$ cat src/rtl/sr_pkg.sv
// Shared types, default constants and the SR excitation rule for the SR bank drivers.
package sr_pkg;

    localparam int unsigned SR_DEF_WIDTH      = 4;
    localparam int unsigned SR_DEF_PULSE_CYC  = 2;
    localparam int unsigned SR_DEF_SETTLE_CYC = 1;
    localparam int unsigned SR_DEF_MAX_RETRY  = 3;

    typedef enum logic [1:0] {
        ST_IDLE   = 2'd0,
        ST_PULSE  = 2'd1,
        ST_SETTLE = 2'd2,
        ST_CHECK  = 2'd3
    } sr_state_e;

    // Returns {S,R} for a single cell moving from q to q_next; refresh drives hold cases too.
    function automatic logic [1:0] sr_excite(input logic q, input logic q_next, input logic refresh);
        logic [1:0] sr;
        sr = 2'b00;
        if (q_next && (!q || refresh)) begin
            sr = 2'b10;
        end else if (!q_next && (q || refresh)) begin
            sr = 2'b01;
        end
        return sr;
    endfunction

endpackage

$ cat src/rtl/sr_excite_calc.sv
// Per-word combinational S/R generator.
// SR_REFRESH_EN: when defined, unchanged bits are also driven (1->1 sets, 0->0 resets).
module sr_excite_calc
    import sr_pkg::*;
#(
    parameter int unsigned WIDTH = SR_DEF_WIDTH
) (
    input  logic [WIDTH-1:0] target,
    input  logic [WIDTH-1:0] q,
    output logic [WIDTH-1:0] s_c,
    output logic [WIDTH-1:0] r_c
);

`ifdef SR_REFRESH_EN
    localparam logic REFRESH = 1'b1;
`else
    localparam logic REFRESH = 1'b0;
`endif

    // Apply the excitation rule bit by bit; S and R are mutually exclusive by construction.
    always_comb begin
        s_c = '0;
        r_c = '0;
        for (int i = 0; i < int'(WIDTH); i++) begin
            {s_c[i], r_c[i]} = sr_excite(q[i], target[i], REFRESH);
        end
    end

endmodule

$ cat src/rtl/sr_excitation_driver.sv
// Write-side controller for a bank of external SR flip-flops: pulse, settle, read back, retry.
// Optional macro SR_REFRESH_EN (handled in sr_excite_calc) actively refreshes unchanged bits.
module sr_excitation_driver
    import sr_pkg::*;
#(
    parameter int unsigned WIDTH      = SR_DEF_WIDTH,
    parameter int unsigned PULSE_CYC  = SR_DEF_PULSE_CYC,
    parameter int unsigned SETTLE_CYC = SR_DEF_SETTLE_CYC,
    parameter int unsigned MAX_RETRY  = SR_DEF_MAX_RETRY
) (
    input  logic             clk,
    input  logic             rst_n,
    input  logic             in_valid,
    output logic             in_ready,
    input  logic [WIDTH-1:0] in_target,
    input  logic [WIDTH-1:0] q_fb,
    output logic [WIDTH-1:0] sr_s,
    output logic [WIDTH-1:0] sr_r,
    output logic             busy,
    output logic             done,
    output logic             err
);

    localparam int unsigned CNT_MAX = (PULSE_CYC > SETTLE_CYC) ? PULSE_CYC : SETTLE_CYC;
    localparam int unsigned CNT_W   = (CNT_MAX > 1) ? $clog2(CNT_MAX) : 1;
    localparam int unsigned RTY_W   = 4;

    sr_state_e        state;
    logic [WIDTH-1:0] target;
    logic [CNT_W-1:0] cyc_cnt;
    logic [RTY_W-1:0] retry_cnt;
    logic [WIDTH-1:0] calc_target;
    logic [WIDTH-1:0] s_c;
    logic [WIDTH-1:0] r_c;
    logic             accept_c;

    // In IDLE the incoming word is excited directly; afterwards the captured target is used.
    assign calc_target = (state == ST_IDLE) ? in_target : target;
    assign accept_c    = (state == ST_IDLE) && in_ready && in_valid;

    sr_excite_calc #(
        .WIDTH (WIDTH)
    ) u_calc (
        .target (calc_target),
        .q      (q_fb),
        .s_c    (s_c),
        .r_c    (r_c)
    );

    // Write sequencer: accept, pulse, settle, check, retry or finish; all outputs registered.
    always_ff @(posedge clk or negedge rst_n) begin
        if (!rst_n) begin
            state     <= ST_IDLE;
            target    <= '0;
            cyc_cnt   <= '0;
            retry_cnt <= '0;
            sr_s      <= '0;
            sr_r      <= '0;
            in_ready  <= 1'b0;
            busy      <= 1'b0;
            done      <= 1'b0;
            err       <= 1'b0;
        end else begin
            done <= 1'b0;
            err  <= 1'b0;
            case (state)
                ST_IDLE: begin
                    sr_s <= '0;
                    sr_r <= '0;
                    if (accept_c) begin
                        target    <= in_target;
                        retry_cnt <= '0;
                        cyc_cnt   <= '0;
                        in_ready  <= 1'b0;
                        busy      <= 1'b1;
                        if ((s_c | r_c) != '0) begin
                            sr_s  <= s_c;
                            sr_r  <= r_c;
                            state <= ST_PULSE;
                        end else begin
                            state <= ST_CHECK;
                        end
                    end else begin
                        in_ready <= 1'b1;
                        busy     <= 1'b0;
                    end
                end
                ST_PULSE: begin
                    if (cyc_cnt == CNT_W'(PULSE_CYC - 1)) begin
                        sr_s    <= '0;
                        sr_r    <= '0;
                        cyc_cnt <= '0;
                        state   <= ST_SETTLE;
                    end else begin
                        cyc_cnt <= cyc_cnt + CNT_W'(1);
                    end
                end
                ST_SETTLE: begin
                    if (cyc_cnt == CNT_W'(SETTLE_CYC - 1)) begin
                        cyc_cnt <= '0;
                        state   <= ST_CHECK;
                    end else begin
                        cyc_cnt <= cyc_cnt + CNT_W'(1);
                    end
                end
                ST_CHECK: begin
                    if (q_fb == target) begin
                        done  <= 1'b1;
                        busy  <= 1'b0;
                        state <= ST_IDLE;
                    end else if (retry_cnt < RTY_W'(MAX_RETRY)) begin
                        retry_cnt <= retry_cnt + RTY_W'(1);
                        sr_s      <= s_c;
                        sr_r      <= r_c;
                        cyc_cnt   <= '0;
                        state     <= ST_PULSE;
                    end else begin
                        err   <= 1'b1;
                        busy  <= 1'b0;
                        state <= ST_IDLE;
                    end
                end
                default: begin
                    state <= ST_IDLE;
                end
            endcase
        end
    end

endmodule

$ cat config.mk
export PLATFORM = asap7
export DESIGN_NAME = sr_excitation_driver
export DESIGN_NICKNAME = d
export VERILOG_FILES = /design/src/rtl/sr_pkg.sv /design/src/rtl/sr_excite_calc.sv /design/src/rtl/sr_excitation_driver.sv
export SDC_FILE = /design/constraint.sdc
export NUM_CORES = 1
export LEC_CHECK = 0
export ABC_AREA = 1
export BUFFER_PORTS_ARGS = -buffer_cell BUFx4_ASAP7_75t_R
export CORE_ASPECT_RATIO = 0.7
export CORE_MARGIN = 1
export CORE_UTILIZATION = 45
export CORNER = TC
export DETAILED_ROUTE_END_ITERATION = 7
export GPL_ROUTABILITY_DRIVEN = 0
export HOLD_SLACK_MARGIN = 3.0
export PLACE_DENSITY = 0.68
export SETUP_SLACK_MARGIN = 5.0
export SLEW_MARGIN = 20
export SYNTH_ARGS = -nofsm -noshare
export SYNTH_HDL_FRONTEND = slang
export SYNTH_HIERARCHICAL = 1
export SYNTH_MINIMUM_KEEP_SIZE = 0
export SYNTH_SLANG_ARGS = --single-unit
$ cat constraint.sdc
# times in ps, capacitances in fF
create_clock -name clk -period 290 [get_ports clk]
set_input_delay 58 -clock clk [delete_from_list [all_inputs] [get_ports clk]]
set_output_delay 58 -clock clk [all_outputs]
set_load 10 [all_outputs]
Yosys cells after proc, flatten, opt, wreduce, memory -nomap -nowiden. Cells that the tools add are included.

Bits in writable memories: 0. Latch bits: 0. Memories kept: 0. Bits of input ports: 11. Register bits after elaboration: 23. ROM bits: 0.

Multiplexer cells: 47. Equal/unequal tests: 10. Bitwise gates (word level): 1. Divide/modulo/power cells: 0. Shift operators: 0. Multiply operators: 0. Add/subtract/negate cells: 2. Order comparisons: 1. Reduce and logical (&&, ||, !) cells: 28.

Operators by type and width (number): $mux W4 (13); $pmux W4 S3 (2); $mux W1 (20); $mux W2 (8); $logic_and A1 B1 Y1 (10); $ne A2 B2 Y1 const B (5); $logic_not A1 Y1 (8); $pmux W2 S4 (1); $pmux W4 S2 (1); $reduce_and A4 Y1 (2); $reduce_and A3 Y1 (2); $add A4 B1 Y4 const B (1); $eq A2 B2 Y1 const B (2); $eq A4 B4 Y1 (1); $lt A4 B2 Y1 const B (1); $or A4 B4 Y4 (1); $pmux W1 S4 (1); $reduce_and A2 Y1 (2); $reduce_bool A4 Y1 (1); $ne A3 B3 Y1 const B (1); $reduce_bool A3 Y1 (1); $eq A2 B1 Y1 const B (1); $logic_not A2 Y1 (1); $pmux W1 S2 (1); other kinds (2) (2).

Longest topological paths before layout. Gate-level depths: netlist (run 1).

Depth after elaboration: 11. Gate-level depth with buffers: 10. Depth with buffers taken out: 9.

Hierarchy. Netlist (run 1), hierarchy kept.

Modules (own cells, without submodules): sr_excitation_driver (seq. area each 8.719 µm², area an instance 21.680 µm², instances 1, cells each 155); sr_excite_calc (seq. area each 0.000 µm², area an instance 1.050 µm², instances 1, cells each 16).

Worst setup path before layout (run 1). OpenSTA, ideal clock, no wires.

Path type: reg-to-reg. Start point: register state[0]. End point: register state[1]. Slack: -3.2 ps. Buffers on the path: 1. Setup time: 28.6 ps. Arrival time: 264.6 ps. Stages on the path, launching flop included: 11. Required time: 261.4 ps. Cell sequence: DFFASRHQNx1 -> AND2x4 -> BUFx2 -> NOR2x1 -> AO21x1 -> INVx1 -> NOR2x1 -> INVx1 -> AND4x1 -> NAND2x1 -> AOI211x1.

Elaborated cells on any way between the ends: 36. Those cells by class: eq/ne: 6; mux: 12; bitwise: 1; reduce/logical: 17.

RTL lines: from (decl) (RTL line sr_excitation_driver.sv:28) `sr_state_e state;`; from (signal assigned) (RTL line sr_excitation_driver.sv:53) `state <= ST_IDLE;`; from (signal assigned) (RTL line sr_excitation_driver.sv:79) `state <= ST_PULSE;`; from (signal assigned) (RTL line sr_excitation_driver.sv:81) `state <= ST_CHECK;`; $logic_not A2 Y1 (RTL line sr_excitation_driver.sv:38) `assign calc_target = (state == ST_IDLE) ? in_target : target;`; $mux W4 (RTL line sr_excitation_driver.sv:38); via calc_target[3] (RTL line sr_excitation_driver.sv:32) `logic [WIDTH-1:0] calc_target;`; $logic_and A1 B1 Y1 (RTL line sr_pkg.sv:20) `if (q_next && (!q || refresh)) begin`; $mux W2 (RTL line sr_pkg.sv:20); via s_c[3] (RTL line sr_excitation_driver.sv:33) `logic [WIDTH-1:0] s_c;`; $or A4 B4 Y4 (RTL line sr_excitation_driver.sv:76) `if ((s_c | r_c) != '0) begin`; $reduce_bool A4 Y1 (RTL line sr_excitation_driver.sv:76); $mux W2 (RTL line sr_excitation_driver.sv:76); $mux W2 (RTL line sr_excitation_driver.sv:70) `if (accept_c) begin`; $pmux W2 S4 (RTL line sr_excitation_driver.sv:66) `case (state)`.

The timed path passes the listed nets, and every way through them passes these cells. The select of a mux whose other input is x is not followed. A chain may end at the register's enable or synchronous reset.

Final worst setup path (run 1). Same ends and word-level chain as after synthesis.

==> results.sh, run 1 <==
export IMPL_setup_viol=0
export IMPL_drv_cap=0
export IMPL_initial_core_util_pct=47.6
export IMPL_port_buffer_count=22
export IMPL_cp_start_kind="register"
export IMPL_drc=0
export IMPL_syn_area_um2=22.7
export IMPL_hold_ws_ps=7.85
export IMPL_drive_gt1_share_pct=29.4
export IMPL_synth_area_per_cell_um2=0.133
export IMPL_cp_arrival_ps=312
export IMPL_drtAntennaViolNets=0
export IMPL_post_route_util_pct=58.0
export IMPL_rsz0062_at_grt="false"
export IMPL_grt_pass1_wl_um=614
export IMPL_r2r_start="state[0]$_DFFE_PN0P_"
export IMPL_cp_end_kind="register"
export IMPL_dr_pass1_iters=3
export IMPL_path_max_fanout=13
export IMPL_ctsResizeCount=0
export IMPL_die_x_um=10.5
export IMPL_status="completed"
export IMPL_min_period_ps=275
export IMPL_grt_pass1_vias=1464
export IMPL_cp_cell_sequence="AND2x4 > NOR2x1 > AO21x1 > INVx1 > NOR2x1 > INVx1 > AND4x1 > NAND2x1 > AOI211x1"
export IMPL_powerDensity_nw_per_um2=23500
export IMPL_max_stage_delay_ps=80
export IMPL_r2r_cells=9
export IMPL_cts_tree="done"
export IMPL_r2r_slack_ps=15
export IMPL_clock_sinks=23
export IMPL_ir_worst_vdd_v=0.00681
export IMPL_fmax_ghz=3.64
export IMPL_cts_made_buffers=3
export IMPL_cts_buffer_depth=2
export IMPL_core_um2=47.8
export IMPL_synth_cells=171
export IMPL_clockRootBuffer="BUFx2"
export IMPL_required_ps=327
export IMPL_place_hpwl_um=290
export IMPL_fin_crit_sh_pct=94.8
export IMPL_ios=23
export IMPL_cts_clk_slew_worst_paths_ps=44
export IMPL_dieArea_um2=83.4
export IMPL_path_class="reg2reg"
export IMPL_tns_ps=0
export IMPL_vias_per_cell=5.54
export IMPL_ctsHoldBuffers=0
export IMPL_layout_common_cells="32 x NOR2x1, 29 x INVx1, 23 x DFFASRHQNx1, 23 x TIEHIx1, 22 x BUFx4"
export IMPL_synth_ff_latch_count=23
export IMPL_wirelength_um=361
export IMPL_drt_iter0_markers=26
export IMPL_ys_types=22
export IMPL_endpoint="state[1]$_DFFE_PN0P_"
export IMPL_relSlewSlack_pct=59.7
export IMPL_grt_use_total_pct=5.78
export IMPL_fillCellCount=253
export IMPL_crit_start="state[0]$_DFFE_PN0P_"
export IMPL_cts_setup_buffers=0
export IMPL_area_growth_syn_to_layout_pct=21.9
export IMPL_skew_ps=5.95
export IMPL_yosysWarningCount=33
export IMPL_num_antenna_cells=0
export IMPL_grt_max_degree=24
export IMPL_final_common_cell="NOR2x1"
export IMPL_routedWlPerCell_um=1.37
export IMPL_slowest_stage="DFFASRHQNx1"
export IMPL_ys_seq_area_share_pct=38.4
export IMPL_finalNonFillerCells=263
export IMPL_clk_latency_ps=51
export IMPL_grt_ovfl_total=0
export IMPL_hp_class="in2async"
export IMPL_rr_endpoint="state[1]$_DFFE_PN0P_"
export IMPL_power_leakage_nw=19.2
export IMPL_worst_pin_slew_ps=129
export IMPL_finalHoldViolations=0
export IMPL_die_h_um=7.95
export IMPL_rows=21
export IMPL_final_nets=233
export IMPL_slew_viol_final=0
export IMPL_vias=1458
export IMPL_dpl_cell_count=258
export IMPL_htreeDepth=1
==> flip-flops by register name, indices dropped and copies added (netlist names) <==
name and cells:
sr_s 4, target 4, state 2, done 1, sr_r 4, busy 1
cyc_cnt 1, err 1, in_ready 1, retry_cnt 4
==> per-stage QoR <==
step	setup slack, ps	total power [mW]	cell area (µm²)
CTS	12.3	0.654	27.6
detailed placement	12.0	0.599	27.2
finish	14.9	0.652	27.7
global placement	15.2	0.593	27.2
global route	5.07	0.678	27.7
floorplan	8.12	0.540	23.7
==> layout make-up <==
class | count | area, µm² | area share, %
clock buffer | 4 | 0.423 | 1.53
inverter | 33 | 1.53 | 5.52
multi-input combinational | 111 | 12.1 | 43.6
sequential | 23 | 8.72 | 31.5
tap | 42 | 1.22 | 4.42
tie | 23 | 1.01 | 3.63
timing repair buffer | 27 | 2.74 | 9.89
==> report_power, final <==
part / total, mW / switching [mW] / internal [mW]
combinational: 0.438 / 0.275 / 0.163
sequential: 0.158 / 0.0322 / 0.126
clock: 0.0557 / 0.0306 / 0.0252
total: 0.652 / 0.338 / 0.314
==> per-layer routing <==
metal  GRT usage (%)  up-vias  wire length (µm)
M1                 -      590                 -
M2              12.5      786               145
M3              11.9       64               174
M4              2.36       18                26
M5              1.46        0                15
M6                 0        0                 0
M7                 0        -                 0
==> Yosys cell counts (all sizes together) <==
master | n | area, µm²
AND2 | 3 | 0.321
AND4 | 2 | 0.204
AO21 | 10 | 0.875
AOI21 | 5 | 0.583
AOI211 | 1 | 0.175
BUF | 3 | 0.365
DFFASRHQN | 23 | 8.72
INV | 33 | 1.53
NAND2 | 29 | 3.24
NOR2 | 36 | 3.38
OA211 | 1 | 0.117
OAI21 | 14 | 1.63
OR3 | 1 | 0.102
TIEHI | 1 | 0.0437
XNOR2 | 4 | 0.642
XOR2 | 5 | 0.802
==> cell families after synthesis <==
group / Yosys count / synth area share [%]
and+or+nand+nor: 71 / 31.9
buffers and inverters: 36 / 8.34
other: 1 / 0.192
AOI/OAI and AO/OA: 31 / 14.9
DFF: 23 / 38.4
xor gates and xnor gates: 9 / 6.35
==> how the worst min path moves through the flow <==
stage                              from             endpoint  cells after the start
global route                      rst_n  sr_r[2]$_DFFE_PN0P_                      1
finish                            rst_n  sr_s[1]$_DFFE_PN0P_                      1
global placement    cyc_cnt$_DFFE_PN0P_  cyc_cnt$_DFFE_PN0P_                      1
CTS                               rst_n  sr_r[2]$_DFFE_PN0P_                      1
detailed placement  cyc_cnt$_DFFE_PN0P_  cyc_cnt$_DFFE_PN0P_                      1
floorplan                         rst_n     busy$_DFFE_PN0P_                      0
==> worst max-delay path: cells and delay by family (launching register included) <==
| kind | cells | cell delay [ps] |
|---|---|---|
| compound gates | 2 | 43 |
| buf+inv | 2 | 26 |
| flops | 1 | 80 |
| simple gates | 5 | 109 |
Note: power is estimated with default switching activity, not from simulation.
==> inputs of run 2 (changes only) <==
--- a/config.mk
+++ b/config.mk
@@ -14,7 +14,7 @@
 export DETAILED_ROUTE_END_ITERATION = 7
 export GPL_ROUTABILITY_DRIVEN = 0
 export HOLD_SLACK_MARGIN = 3.0
-export PLACE_DENSITY = 0.68
+export PLACE_DENSITY = 0.65
 export SETUP_SLACK_MARGIN = 5.0
 export SLEW_MARGIN = 20
 export SYNTH_ARGS = -nofsm -noshare
==> constraint.sdc (replaced) <==
# times in ps, capacitances in fF
create_clock -name clk -period 260 [get_ports clk]
set_input_delay 52 -clock clk [delete_from_list [all_inputs] [get_ports clk]]
set_output_delay 52 -clock clk [all_outputs]
set_load 10 [all_outputs]
==> run 2 against run 1 <==
Against the previous run: the run now ends with setup timing unresolved; setup slack lost 16 ps; register-to-register slack worse by 16 ps; fmax grew 5.5%; critical path type unchanged.
==> results.sh, run 2 (synthesis gave the netlist of run 1 again) <==
export IMPL_final_nets=255
export IMPL_dr_pass1_iters=3
export IMPL_core_um2=47.8
export IMPL_vias=1538
export IMPL_drive_gt1_share_pct=36.6
export IMPL_comb_power_share_pct=71.1
export IMPL_setup_viol=1
export IMPL_rsz0062_at_grt="true"
export IMPL_cts_tree="done"
export IMPL_htreeDepth=1
export IMPL_slowest_stage="DFFASRHQNx1"
export IMPL_pre_cts_ws_ps=-5.87
export IMPL_cts_clk_slew_worst_paths_ps=41
export IMPL_finalNonFillerCells=285
export IMPL_dieArea_um2=83.4
export IMPL_setup_slack_ps=-0.625
export IMPL_power_total_mw=0.811
export IMPL_seq_power_share_pct=21.3
export IMPL_cp_arrival_ps=295
export IMPL_path_max_fanout=9
export IMPL_power_leakage_nw=22.9
export IMPL_vias_per_cell=5.40
export IMPL_p_switching_mw=0.399
export IMPL_layout_common_cells="32 x NOR2x1, 29 x INVx1, 23 x DFFASRHQNx1, 23 x TIEHIx1, 22 x BUFx4"
export IMPL_clk_latency_ps=50
export IMPL_finalHoldViolations=0
export IMPL_fmax_ghz=3.84
export IMPL_grt_ovfl_total=0
export IMPL_grt_max_degree=24
export IMPL_path_class="reg2reg"
export IMPL_pwr_share_clk_pct=7.6
export IMPL_skew_ps=4.03
export IMPL_grt_use_total_pct=6.45
export IMPL_post_route_util_pct=62.9
export IMPL_num_antenna_cells=0
export IMPL_max_stage_delay_ps=74
export IMPL_slew_viol_final=0
export IMPL_required_ps=294
export IMPL_power_share_switching_pct=49.2
export IMPL_drtAntennaViolNets=0
export IMPL_wl_m3_um=195
export IMPL_r2r_slack_ps=-0.6
export IMPL_cp_start_kind="register"
export IMPL_dpl_cell_count=273
export IMPL_drv_cap=0
export IMPL_area_growth_syn_to_layout_pct=32.1
export IMPL_worst_pin_slew_ps=58.1
export IMPL_hp_class="in2async"
export IMPL_drt_m2_wl_um=158
export IMPL_grt_pass1_vias=1566
export IMPL_grt_pass1_wl_um=671
export IMPL_cp_cell_sequence="AND2x4 > NOR2x1 > AO21x1 > INVx1 > NOR2x1 > INVx1 > AND4x1 > NAND2x1 > AOI211x1"
export IMPL_initial_core_util_pct=47.6
export IMPL_relSlewSlack_pct=81.9
export IMPL_wirelength_um=397
export IMPL_die_h_um=7.95
export IMPL_powerDensity_nw_per_um2=27000
export IMPL_routedWlPerCell_um=1.39
export IMPL_drc=0
export IMPL_clock_sinks=23
export IMPL_ir_worst_vdd_v=0.00808
export IMPL_cts_buffer_depth=2
export IMPL_place_hpwl_um=325
export IMPL_ios=23
export IMPL_final_common_cell="NOR2x1"
export IMPL_status="complete, but fails checks"
export IMPL_wl_m4_um=24
export IMPL_p_int_mw=0.412
export IMPL_fin_crit_sh_pct=100
export IMPL_die_x_um=10.5
export IMPL_rows=21
export IMPL_clockRootBuffer="BUFx2"
export IMPL_hold_ws_ps=17.3
export IMPL_drt_iter0_markers=6
export IMPL_cp_end_kind="register"
export IMPL_cts_made_buffers=3
export IMPL_violations="setup timing"
export IMPL_port_buffer_count=22
export IMPL_min_period_ps=261
-- run 2: changes by cell type in the layout (fill, tap and decap cells not counted), sizes merged --
| cell | before | now |
|---|---|---|
| BUF | 31 | 53 |
-- run 2: worst max-delay path: cells and delay by family, from the launching register on --
family	cells	cell delay, ps
and+or+nand+nor	5	99
DFF	1	74
AOI/OAI and AO/OA	2	45
buffers and inverters	2	26
-- run 2: timing repair --
action                                  in CTS  in global routing
pin swaps                                    1                  0
resized for setup                            1                  1
cloned                                       1                  0
setup buffers                                5                  1
hold endpoints to repair                     4                  0
hold buffers                                 1                  0
endpoints found under the setup margin       9                 14
-- run 2: area by class of cell --
cell class	instances	area, µm²
inverters	33	1.53
flip-flops and latches	23	8.72
multi-input cells	111	12.2
fillers	278	17.7
well taps	42	1.22
repair buffers	49	4.94
tie cells	23	1.01
clock buffers	4	0.423
-- run 2: per-stage QoR --
step / TNS (ps) / area, µm²
after floorplan: -17.3 / 23.8
after CTS: -1.28 / 29.9
after global routing: -75.9 / 30.0
after global placement: 0 / 28.8
final: -0.625 / 30.0
after detailed placement: -27.0 / 28.8
-- run 2: final timing paths --
check / start / end / depth (start not counted)
setup / recovery: state[0]$_DFFE_PN0P_ / state[1]$_DFFE_PN0P_ / 9
hold reg to reg: cyc_cnt$_DFFE_PN0P_ / cyc_cnt$_DFFE_PN0P_ / 1
setup reg to reg: state[0]$_DFFE_PN0P_ / state[1]$_DFFE_PN0P_ / 9
max in group asynchronous: rst_n / sr_s[3]$_DFFE_PN0P_ / 2
min in group clk: in_target[1] / target[1]$_DFFE_PN0P_ / 2
hold / removal: rst_n / in_ready$_DFFE_PN0P_ / 2
-- run 2: power groups by stage --
stage	registers [mW]	clock network, mW	logic [mW]
6_report	0.173	0.0614	0.577
3_5_place_dp	0.178	0	0.552
2_1_floorplan	0.178	0	0.428
4_1_cts	0.174	0.0623	0.572
3_3_place_gp	0.176	0	0.547
5_1_grt	0.175	0.0651	0.600
-- run 2: layer usage --
layer	GRT usage (%)	vias to the layer above	share of wire, %
M4	2.51	17	6.0
M6	0	0	0
M7	0	-	0
M5	1.73	0	4.5
M2	13.9	835	40
M1	-	634	-
M3	13.3	52	49
==> inputs of run 3 (changes only) <==
--- a/config.mk
+++ b/config.mk
@@ -5,7 +5,6 @@
 export SDC_FILE = /design/constraint.sdc
 export NUM_CORES = 1
 export LEC_CHECK = 0
-export ABC_AREA = 1
 export BUFFER_PORTS_ARGS = -buffer_cell BUFx4_ASAP7_75t_R
 export CORE_ASPECT_RATIO = 0.7
 export CORE_MARGIN = 1
@@ -14,7 +13,7 @@
 export DETAILED_ROUTE_END_ITERATION = 7
 export GPL_ROUTABILITY_DRIVEN = 0
 export HOLD_SLACK_MARGIN = 3.0
-export PLACE_DENSITY = 0.65
+export PLACE_DENSITY = 0.66
 export SETUP_SLACK_MARGIN = 5.0
 export SLEW_MARGIN = 20
 export SYNTH_ARGS = -nofsm -noshare
==> run 3 against run 2 <==
Against the previous run: the flow still finishes with violations (setup timing); sequential share of layout area up 9.4 points; critical path depth shrank 1; combinational power down 35%; total power shrank 27%; hold slack worse by 12 ps; setup slack got worse by 13 ps; clock skew increased by 0.45 ps; via count decreased by 20%; design area shrank 24%; final cell count is 26% lower; fmax down 4.6%; global-route usage is 0.58 points lower; critical path type unchanged.
==> results.sh, run 3 <==
export IMPL_status="complete, but fails checks"
export IMPL_violations="setup timing"
export IMPL_setup_slack_ps=-13.3
export IMPL_setup_viol=1
export IMPL_ys_seq_area_share_pct=49.1
export IMPL_post_route_util_pct=59.4
export IMPL_dpl_cell_area_um2=22.0
export IMPL_ios=23
export IMPL_slowest_stage="DFFASRHQNx1"
export IMPL_rows=19
export IMPL_worst_pin_slew_ps=57.2
export IMPL_clockRootBuffer="BUFx2"
export IMPL_grt_pass1_vias=1170
export IMPL_dr_pass1_iters=3
export IMPL_path_depth=8
export IMPL_path_class="reg2reg"
export IMPL_htreeDepth=1
export IMPL_synth_ff_latch_count=23
export IMPL_cp_top_family="simple AND/OR/NAND/NOR gates"
export IMPL_final_nets=185
export IMPL_required_ps=294
export IMPL_final_area_um2=22.7
export IMPL_drtAntennaViolNets=0
export IMPL_clock_sinks=23
export IMPL_synth_area_top_cells="DFFASRHQNx1 49%, AO32x1 5.9%, NOR2x1 5.9%"
export IMPL_grt_ovfl_total=0
export IMPL_skew_ps=4.49
export IMPL_synthTopCellsByCount="23 x DFFASRHQNx1, 18 x INVx1, 12 x NOR2x1, 9 x AO32x1, 8 x AO21x1"
export IMPL_yosysWarningCount=33
export IMPL_path_max_fanout=5
export IMPL_clk_latency_ps=48
export IMPL_core_um2=38.2
export IMPL_tns_ps=-13.3
export IMPL_vias_per_cell=5.82
export IMPL_powerDensity_nw_per_um2=26200
export IMPL_seq_power_share_pct=29.6
export IMPL_synthArstFlopShare_pct=100
export IMPL_multiInputGateArea_um2=7.65
export IMPL_max_stage_delay_ps=81
export IMPL_syn_area_um2=17.7
export IMPL_r2r_cells=8
export IMPL_grt_pass1_wl_um=504
export IMPL_die_x_um=9.51
export IMPL_synth_ff_type="DFFASRHQNx1"
export IMPL_cp_cell_sequence="NAND2x2 > NAND2x1 > OA21x2 > INVx2 > NOR2x1 > OR4x1 > OR4x1 > AOI21x1"
export IMPL_finalHoldViolations=0
export IMPL_drt_iter0_markers=36
export IMPL_p_switching_mw=0.276
export IMPL_crit_buf_inv=1
export IMPL_min_period_ps=273
export IMPL_ir_worst_vdd_v=0.00627
export IMPL_place_hpwl_um=246
export IMPL_synth_area_per_cell_um2=0.147
export IMPL_initial_core_util_pct=46.4
export IMPL_yosys_area_top_type="DFFASRHQNx1"
export IMPL_rsz0062_at_grt="true"
export IMPL_cts_clk_slew_worst_paths_ps=35
export IMPL_yosysMostFrequentCell="DFFASRHQNx1"
export IMPL_vias=1228
export IMPL_cp_start_kind="register"
export IMPL_synth_cells=121
export IMPL_drive_gt1_share_pct=31.2
export IMPL_num_antenna_cells=0
export IMPL_area_growth_syn_to_layout_pct=28.0
export IMPL_cts_tree="done"
export IMPL_port_buffer_count=22
export IMPL_drc=0
export IMPL_slew_viol_final=0
export IMPL_wirelength_um=307
export IMPL_p_int_mw=0.320
export IMPL_fmax_ghz=3.66
export IMPL_die_h_um=7.25
export IMPL_fin_crit_sh_pct=105
export IMPL_relSlewSlack_pct=82.1
export IMPL_drv_cap=0
export IMPL_fillCellCount=218
export IMPL_dieArea_um2=68.9
export IMPL_cp_arrival_ps=307
export IMPL_comb_power_share_pct=62.8
export IMPL_timing_critical_path_mode_cell="OR4x1"
export IMPL_seq_area_um2=8.72
export IMPL_synth_top_area_share_pct=49.1
export IMPL_cts_made_buffers=3
export IMPL_power_total_mw=0.595
export IMPL_layout_common_cells="23 x DFFASRHQNx1, 23 x TIEHIx1, 22 x BUFx4, 18 x INVx1, 12 x NOR2x1"
export IMPL_power_leakage_nw=15.2
export IMPL_cp_end_kind="register"
export IMPL_pwr_share_clk_pct=7.6
export IMPL_hp_class="in2async"
export IMPL_routedWlPerCell_um=1.45
export IMPL_power_share_switching_pct=46.3
export IMPL_cts_buffer_depth=2
export IMPL_ys_types=26
export IMPL_grt_use_total_pct=5.87
export IMPL_grt_max_degree=24
run 3: changes by cell type in the layout (fill, tap and decap cells not counted), sizes merged, moves of 9 or more:
cell,previous run,this run
NOR2,36,12
BUF,53,33
NAND2,29,9
OAI21,14,0
INV,33,23
AO32,0,9
run 3: routing by layer:
metal  vias to the layer above  GRT usage, %  routed length (µm)
M3                          92          11.3                 141
M6                           0             0                   0
M4                          17          2.46                  35
M5                           0          1.57                  10
M2                         642          13.6                 119
M7                           -             0                   0
M1                         477             -                   -
run 3: logic make-up after synthesis:
logic type                share of synthesized area, %
other                                            0.247
and+or+nand+nor                                   20.3
DFF                                               49.1
AOI/OAI and AO/OA                                 18.1
xor gates and xnor gates                          3.94
buffers and inverters                             8.30
run 3: worst paths after layout:
check	slack [ps]	end	start
min	6	retry_cnt[2]$_DFFE_PN0P_	rst_n
min in group clk	28	target[0]$_DFFE_PN0P_	in_target[0]
max in group asynchronous	235	sr_r[3]$_DFFE_PN0P_	rst_n
min reg2reg	55	retry_cnt[1]$_DFFE_PN0P_	retry_cnt[1]$_DFFE_PN0P_
max reg2reg	-13	state[1]$_DFFE_PN0P_	state[1]$_DFFE_PN0P_
max	-13	state[1]$_DFFE_PN0P_	state[1]$_DFFE_PN0P_
run 3: timing repair:
item,in CTS,in global routing
resized for setup,1,0
hold buffers,0,0
endpoints found under the setup margin,1,9
gates cloned,0,1
pin swaps,0,6
setup buffers,0,3
run 3: metrics by stage:
step           hold WS (ps)  cells  worst slack, ps
2_1_floorplan          30.8    143            -29.0
3_3_place_gp           56.5    203            -17.1
3_5_place_dp           57.2    203            -21.6
4_1_cts                4.59    207            -11.6
5_1_grt                4.52    211            -19.4
6_report               5.71    211            -13.3
run 3: power by group through the flow:
| stage | Sequential [mW] | Clock, mW | Combinational, mW |
|---|---|---|---|
| floorplan | 0.179 | 0 | 0.298 |
| global placement | 0.177 | 0 | 0.356 |
| detailed placement | 0.177 | 0 | 0.359 |
| CTS | 0.176 | 0.0466 | 0.361 |
| global route | 0.179 | 0.0490 | 0.388 |
| finish | 0.176 | 0.0451 | 0.374 |
run 3: layout make-up:
type / instances / area share, %
inverter: 23 / 4.75
timing repair buffer: 29 / 12.6
sequential: 23 / 38.4
tap: 38 / 4.88
clock buffer: 4 / 1.28
multi-input combinational: 71 / 33.7
tie: 23 / 4.43
